$ cat src/rtl/dct_col_stream.sv
// Streaming 8-point forward DCT on one column per cycle, three register stages
// (butterfly, multiply, accumulate/round) under a single valid/ready enable.
module dct_col_stream #(
  parameter int SIZE        = 8,
  parameter int APPROX_BITS = 0,
  parameter int SIZE_MULT   = SIZE + 6,
  parameter int SIZE_OUT    = SIZE + 10
) (
  input  logic                  clk,
  input  logic                  rst,
  input  logic                  in_valid,
  output logic                  in_ready,
  input  logic [7:0][SIZE-1:0]  data_in,
  input  logic                  approx_en,
  output logic                  out_valid,
  input  logic                  out_ready,
  output logic [7:0][SIZE+2:0]  data_out,
  output logic [2:0]            col_idx,
  output logic                  out_last
);

  localparam int YW = SIZE + 3;
  localparam logic [SIZE-1:0] KEEP_MASK = {SIZE{1'b1}} << APPROX_BITS;
  localparam logic signed [SIZE_OUT-1:0] Y_MAX = (SIZE_OUT'(1) <<< (SIZE + 2)) - SIZE_OUT'(1);
  localparam logic signed [SIZE_OUT-1:0] Y_MIN = ~Y_MAX;

  // Odd (2n+1)*k never lands on 0 or 16 for k in 1..7, so every coefficient fits 6 signed bits.
  function automatic int coef(input int k, input int n);
    int m;
    int mag;
    int neg;
    if (k == 0) return 23;
    m   = ((2 * n + 1) * k) % 32;
    neg = 0;
    if (m > 16) m = 32 - m;
    if (m > 8) begin
      m   = 16 - m;
      neg = 1;
    end
    case (m)
      0:       mag = 32;
      1:       mag = 31;
      2:       mag = 30;
      3:       mag = 27;
      4:       mag = 23;
      5:       mag = 18;
      6:       mag = 12;
      7:       mag = 6;
      default: mag = 0;
    endcase
    return (neg != 0) ? -mag : mag;
  endfunction

  logic                        w_en;
  logic                        r_v1, r_v2, r_v3;
  logic signed [SIZE-1:0]      w_x [8];
  logic signed [SIZE:0]        w_s [4];
  logic signed [SIZE:0]        w_d [4];
  logic signed [SIZE:0]        r_s [4];
  logic signed [SIZE:0]        r_d [4];
  logic signed [SIZE_MULT-1:0] w_p [8][4];
  logic signed [SIZE_MULT-1:0] r_p [8][4];
  logic signed [YW-1:0]        w_y [8];
  logic [7:0][YW-1:0]          r_y;
  logic [2:0]                  r_col;

  assign w_en      = !r_v3 || out_ready;
  assign in_ready  = w_en;
  assign out_valid = r_v3;
  assign data_out  = r_y;
  assign col_idx   = r_col;
  assign out_last  = r_v3 && (r_col == 3'd7);

  genvar gi, gj;
  generate
    for (gi = 0; gi < 8; gi++) begin : g_in
      assign w_x[gi] = approx_en ? $signed(data_in[gi] & KEEP_MASK) : $signed(data_in[gi]);
    end

    for (gi = 0; gi < 4; gi++) begin : g_bfly
      assign w_s[gi] = (SIZE+1)'(w_x[gi]) + (SIZE+1)'(w_x[7-gi]);
      assign w_d[gi] = (SIZE+1)'(w_x[gi]) - (SIZE+1)'(w_x[7-gi]);
    end

    // Even rows are symmetric about the centre and use sums; odd rows are antisymmetric and use differences.
    for (gi = 0; gi < 8; gi++) begin : g_row
      for (gj = 0; gj < 4; gj++) begin : g_tap
        localparam logic signed [5:0] C = 6'(coef(gi, gj));
        if (gi % 2 == 0) begin : g_even
          assign w_p[gi][gj] = SIZE_MULT'(r_s[gj]) * SIZE_MULT'(C);
        end else begin : g_odd
          assign w_p[gi][gj] = SIZE_MULT'(r_d[gj]) * SIZE_MULT'(C);
        end
      end
    end

    for (gi = 0; gi < 8; gi++) begin : g_out
      logic signed [SIZE_OUT-1:0] w_sum;
      logic signed [SIZE_OUT-1:0] w_rnd;
      assign w_sum = SIZE_OUT'(r_p[gi][0]) + SIZE_OUT'(r_p[gi][1])
                   + SIZE_OUT'(r_p[gi][2]) + SIZE_OUT'(r_p[gi][3]);
      assign w_rnd = (w_sum + SIZE_OUT'(32)) >>> 6;
      assign w_y[gi] = (w_rnd > Y_MAX) ? Y_MAX[YW-1:0] :
                       (w_rnd < Y_MIN) ? Y_MIN[YW-1:0] : w_rnd[YW-1:0];
    end
  endgenerate

  always_ff @(posedge clk) begin
    if (w_en) begin
      r_s <= w_s;
      r_d <= w_d;
      r_p <= w_p;
    end
  end

  always_ff @(posedge clk) begin
    if (!rst) begin
      r_v1  <= 1'b0;
      r_v2  <= 1'b0;
      r_v3  <= 1'b0;
      r_y   <= '0;
      r_col <= 3'd0;
    end else begin
      if (w_en) begin
        r_v1 <= in_valid;
        r_v2 <= r_v1;
        r_v3 <= r_v2;
        for (int k = 0; k < 8; k++) r_y[k] <= w_y[k];
      end
      if (r_v3 && out_ready) r_col <= r_col + 3'd1;
    end
  end

endmodule

$ cat config.mk
export PLATFORM = asap7
export DESIGN_NAME = dct_col_stream
export DESIGN_NICKNAME = d
export VERILOG_FILES = /design/src/rtl/dct_col_stream.sv
export SDC_FILE = /design/constraint.sdc
export NUM_CORES = 2
export LEC_CHECK = 0
export BUFFER_PORTS_ARGS = -buffer_cell BUFx2_ASAP7_75t_R
export CAP_MARGIN = 20
export CORE_ASPECT_RATIO = 0.5
export CORE_UTILIZATION = 45
export CORNER = WC
export DETAILED_ROUTE_END_ITERATION = 10
export SETUP_SLACK_MARGIN = 20.0
export SLEW_MARGIN = 15
export SYNTH_ARGS = -nofsm -noshare
export SYNTH_HDL_FRONTEND = slang
export SYNTH_SLANG_ARGS = --single-unit
$ cat constraint.sdc
# times in ps, capacitances in fF
create_clock -name clk -period 1780 [get_ports clk]
set_input_delay 178 -clock clk [delete_from_list [all_inputs] [get_ports clk]]
set_output_delay 178 -clock clk [all_outputs]
set_load 10 [all_outputs]
# --- After elaboration in Yosys (flattened, before gate mapping) ---
# Index checks and enable logic that the tools add are counted.
totals:
  word_cells: 158
  register_bits: 562
classes:
  add_sub_neg: 41
  mul: 30
  n_reduce_logical: 4
  n_eq_ne: 1
  order_cmp: 16
  mux: 16
op_table:
  columns: ["op", "n"]
  rows:
  - ["multiplier 9 x 6 -> 14 bit (second input constant)", 14]
  - ["two-way mux 11 bit", 16]
  - ["adder 17 x 7 -> 18 bit (second input constant)", 8]
  - ["adder 16 x 14 -> 17 bit", 7]
  - ["adder 15 x 14 -> 16 bit", 7]
  - ["multiplier 9 x 5 -> 13 bit (second input constant)", 8]
  - ["> comparator 12 x 11 -> 1 bit (second input constant)", 8]
  - ["less-than comparator 12 x 11 -> 1 bit (second input constant)", 8]
  - ["multiplier 9 x 3 -> 12 bit (second input constant)", 8]
  - ["adder 14 x 14 -> 15 bit", 6]
  - ["adder 8 x 8 -> 9 bit", 4]
  - ["subtractor 8 x 8 -> 9 bit", 4]
  - ["adder 16 x 13 -> 17 bit", 1]
  - ["adder 15 x 13 -> 16 bit", 1]
  - ["adder 13 x 14 -> 15 bit", 1]
  - ["adder 14 x 13 -> 15 bit", 1]
  - ["adder 3 x 1 -> 3 bit (second input constant)", 1]
  - ["== test 3 bit (second input constant)", 1]
  - ["logical AND 1 bit", 2]
  - ["zero test 1 bit", 1]
  - ["logical OR 1 bit", 1]

# --- Longest topological paths before layout ---
logic_depth:
  depth_word: 7
  mapped_depth: 21

# --- Worst setup path before layout ---
# OpenSTA, ideal clock, no wires.
synth_timing:
  path_type: "reg2reg"
  from: "register r_s[12] in the netlist's numbering"
  to: "register r_p[194] in the netlist's numbering"
  stages_incl_launch_ff: 21
  path_slack_ps: 757.4
  t_required_ps: 1751.2
  period_less_slack_ps: 1022.6
  arrival_time_ps: 993.7
  path_buffers: 2
  cell_sequence: "DFFHQNx1 -> BUFx2 -> INVx1 -> BUFx2 -> AND2x2 -> INVx1 -> FAx1 -> XOR2x2 -> XOR2x2 -> FAx1 -> INVx1 -> FAx1 -> INVx1 -> FAx1 -> INVx1 -> FAx1 -> FAx1 -> XNOR2x2 -> XNOR2x2 -> XNOR2x2 -> AO21x1"
synth_between:
  elab_chain_len: 1
synth_lines:
  columns: ["item", "line", "text"]
  rows:
  - ["start, declared", "59", "logic signed [SIZE:0] r_s [4];"]
  - ["start signal, assigned", "110", "r_s <= w_s;"]
  - ["multiplier 9 x 6 -> 14 bit", "90", "assign w_p[gi][gj] = SIZE_MULT'(r_s[gj]) * SIZE_MULT'(C);"]
  - ["end signal, assigned", "112", "r_p <= w_p;"]
  - ["end, declared", "62", "logic signed [SIZE_MULT-1:0] r_p [8][4];"]
# No other way between the ends.
# A chain may end at the register's enable or synchronous reset.

# --- Final worst setup path ---
layout_timing:
  from: "register r_s[31] in the netlist's numbering"
  to: "register r_p[221] in the netlist's numbering"
# The elaborated chain is that of the path after synthesis.

==> results.txt <==
----------------------------------------------------
[Placed design]
  Placer Congestion ... about 0.6
  Place WS ... 632 ps
  IO buf count ... 161
  Post-placement cell area ... 642 sq um
  Placed Instances ... 5339
  Post-DP HPWL ... between 10 and 15 mm

[Cells and area]
  Final std cells w/o fill ... between 5000 and 6000
  Multi-input gate area in the final layout ... 440 sq um
  Final layout net count ... 5629
  Register area ... 141 sq um
  Final design area excluding fillers ... approximately 660 sq um
  Area added between synthesis and finish ... 3.35%
  Number of fill cells in the layout ... ~7000
  Ant. Diodes ... 0
  Share of layout cells above drive strength 1 ... between 30 and 40%

[Logic synthesis]
  Cell count after synthesis ... 5127
  Most instantiated flip-flop cell in the synthesis netlist ... DFFHQNx1
  Async S/R FF share, synth ... 0%
  Top post-synthesis cells by area ... DFFHQNx1, FAx1, XNOR2x2
  Yosys Warn Count ... 1
  Area fraction of the dominant cell type after synthesis ... 22.0%
  Library cells used by synthesis ... 42
  Number of nets produced by synthesis ... between 5000 and 6000
  Flip-flop and latch count after synthesis ... just under 500
  Avg Cell Area, Syn ... ~0.12 sq um
  Syn Std Cell Area ... ~640 sq um
  Fraction of the yosys area taken by sequential cells ... 22.0%
  Most area-hungry cell type in the Yosys netlist ... DFFHQNx1

[Detailed routing]
  Drt via density ... approximately 7.7
  Routed wire length per instance ... 2.65 um
  Routed Antenna Nets ... 0
  Total via count after detailed routing ... 41500
  Detailed-router iteration count before antenna repair ... 6
  M3 wire length ... a little over 7 mm
  Starting DRC count in detailed routing ... 1046
  Routed length on M4 ... approximately 1.2 mm
  Routed Wire Length ... 14.3 mm
  # DRC ... 0
  Routed M2 length ... around 5.6 mm

[Clock network]
  Clock tree sinks ... roughly 480
  Post-CTS setup repair buffer count ... 0
  Post-cts sizing count ... 0
  Clock transition at the registers of the reported paths ... approximately 26 ps
  Root Buffer Master ... BUFx16f
  Longest Clk Path Bufs ... 3
  H-Tree Level Count ... 1
  Clock insertion delay at the later pin of the skew report ... between 100 and 150 ps
  Count of hold-fix buffers inserted at cts ... 0
  CTS buffer count ... 28
  Clock tree from TritonCTS ... done

[Setup path]
  Slowest Stage Delay on Critical Path ... 225 ps
  Crit path arrival time ... about 1300 ps
  Startpoint of the worst-slack reg-to-reg timing path ... r_s[31]
  Cell with the largest stage delay on the worst path ... FAx1
  Critical path origin ... r_s[31]
  Worst-path fanout max ... 14
  Nature of the critical path endpoint ... flop
  Most prevalent standard cell on the critical path ... MAJx2
  Setup CP Type ... flop to flop
  Worst path required time ... between 1500 and 2000 ps
  Crit path cell chain ... INVx1, FAx1, NOR2x1, FAx1, AO21x1, OA22x2, MAJx2, MAJx2, FAx1, MAJx2, MAJx2, XNOR2x2, OA21x2
  Setup crit start kind ... flop

[Floorplanning]
  Die Span Y ... around 29 um
  I/O pin total ... 163
  Placement row count ... 98
  Area of the die ... roughly 0.0016 sq mm
  Area of the placeable core ... approximately 0.0014 sq mm
  Effective utilization at floorplan ... 45.3%
  Die Wd ... approximately 55 um

[Global route]
  Maximum number of pins on one net before global-route repair ... 93
  Final global-route overflow total ... 0
  Vias in the first global route ... between 30000 and 40000
  First-pass GRT wire length ... around 22 mm
  Total Routing Usage GR ... approximately 11%

[STA]
  TNS Setup ... 0 ps
  Worst path setup slack after routing ... 624 ps
  Worst clock skew ... ~15 ps
  Highest clock rate ... slightly below 900 MHz
  Minimum clock period ... 1156 ps
  Number of endpoints with negative hold slack in the final report ... 0
  Final Cycle Share ... 64.9%
  Slew at the pin with the worst max-slew slack ... about 270 ps
  RSZ-0062 raised after global routing ... false
  Final Setup Violations ... 0
  Final-report max-slew violation count ... 0
  Worst relative slew slack ... about 15%

[Run status]
  Status ... finished clean

[Flow run]
  Max_cap viols ... 0

[Worst hold path]
  Critical hold path startpoint ... r_p[362]
  Type of the tightest min-delay check ... flop to flop

----------------------------------------------------
[layout make-up]
class / count / share of cell area (%)
clock buffers: 40 / 2.31
clock inverters: 11 / 0.369
inverters: 809 / 5.37
multi-input cells: 3524 / 66.6
flip-flops and latches: 482 / 21.3
well taps: 296 / 1.31
repair buffers: 234 / 2.70
[synth_stat cells (all sizes together), types with 21 or more instances]
cell,instances
BUF,312
AND2,419
FA,481
MAJ,144
OR2,73
AO32,46
OR4,21
OAI21,54
DFFHQN,482
AO21,415
XOR2,259
OA211,70
INV,809
NOR2,184
AO221,42
AOI21,43
AND3,92
OR3,87
NAND2,289
AO22,22
OA21,281
XNOR2,416
[stage by stage]
step | hold slack, ps | utilization (%)
3_5_place_dp | 76.8 | 45.6
3_3_place_gp | 76.3 | 45.6
5_1_grt | 80.9 | 46.9
2_1_floorplan | 74.1 | -
6_report | 76.5 | 46.9
4_1_cts | 77.2 | 46.8
[worst paths after layout]
path              cells past startpoint  slack, ps  endpoint
setup / recovery                     13        624  r_p[221]
hold / removal                        1         77  r_p[362]
setup reg to reg                     13        624  r_p[221]
hold reg to reg                       1         77  r_p[362]
[registers in the layout (all words and copies together) (netlist names)]
register   cells
col_idx        3
data_out      84
r_v2           1
out_valid      1
r_d           32
r_s           36
r_v1           1
r_p          324
[critical path, delay by kind of cell (launching register included)]
family,cells,cell delay [ps]
buf+inv,1,126
flops,1,157
compound gates,3,137
xor+xnor,1,54
fa+ha+maj,7,596
simple gates,1,74
[layer usage]
layer  vias up  global-route usage [%]  share of wire [%]
M1       15000                       -                  -
M2       24300                    26.6                 39
M3        2002                    22.4                 50
M4         217                    2.00                8.6
M5           0                    1.15                1.8
M6           0                       0                  0
M7           -                       0                  0
[logic make-up after synthesis]
| logic type | after synthesis | share of synthesized area, % |
|---|---|---|
| compound gates | 1037 | 17.2 |
| xor+xnor | 675 | 16.9 |
| fa+ha+maj | 625 | 18.3 |
| buf+inv | 1121 | 9.13 |
| flops | 482 | 22.0 |
| simple gates | 1187 | 16.4 |
[cells in the final DEF (no fill, tap or decap), types with 21 or more instances in the layout]
cell and count:
DFFHQNx1 478, XNOR2x2 414, XOR2x2 259, NAND2x1 289, AND3x1 92, INVx1 805
AND2x2 419, BUFx2 217, AO221x1 42, AO22x1 22, OA21x2 281, OR3x1 87
OAI21x1 54, OR2x2 72, MAJx2 144, BUFx24 30, NOR2x1 183, AO21x1 415
OR4x1 21, OA211x2 70, AOI21x1 43, AO32x1 46, FAx1 481
Power is not shown: default switching activity piles up to over one toggle a cycle in this logic, so the estimate is an artifact.
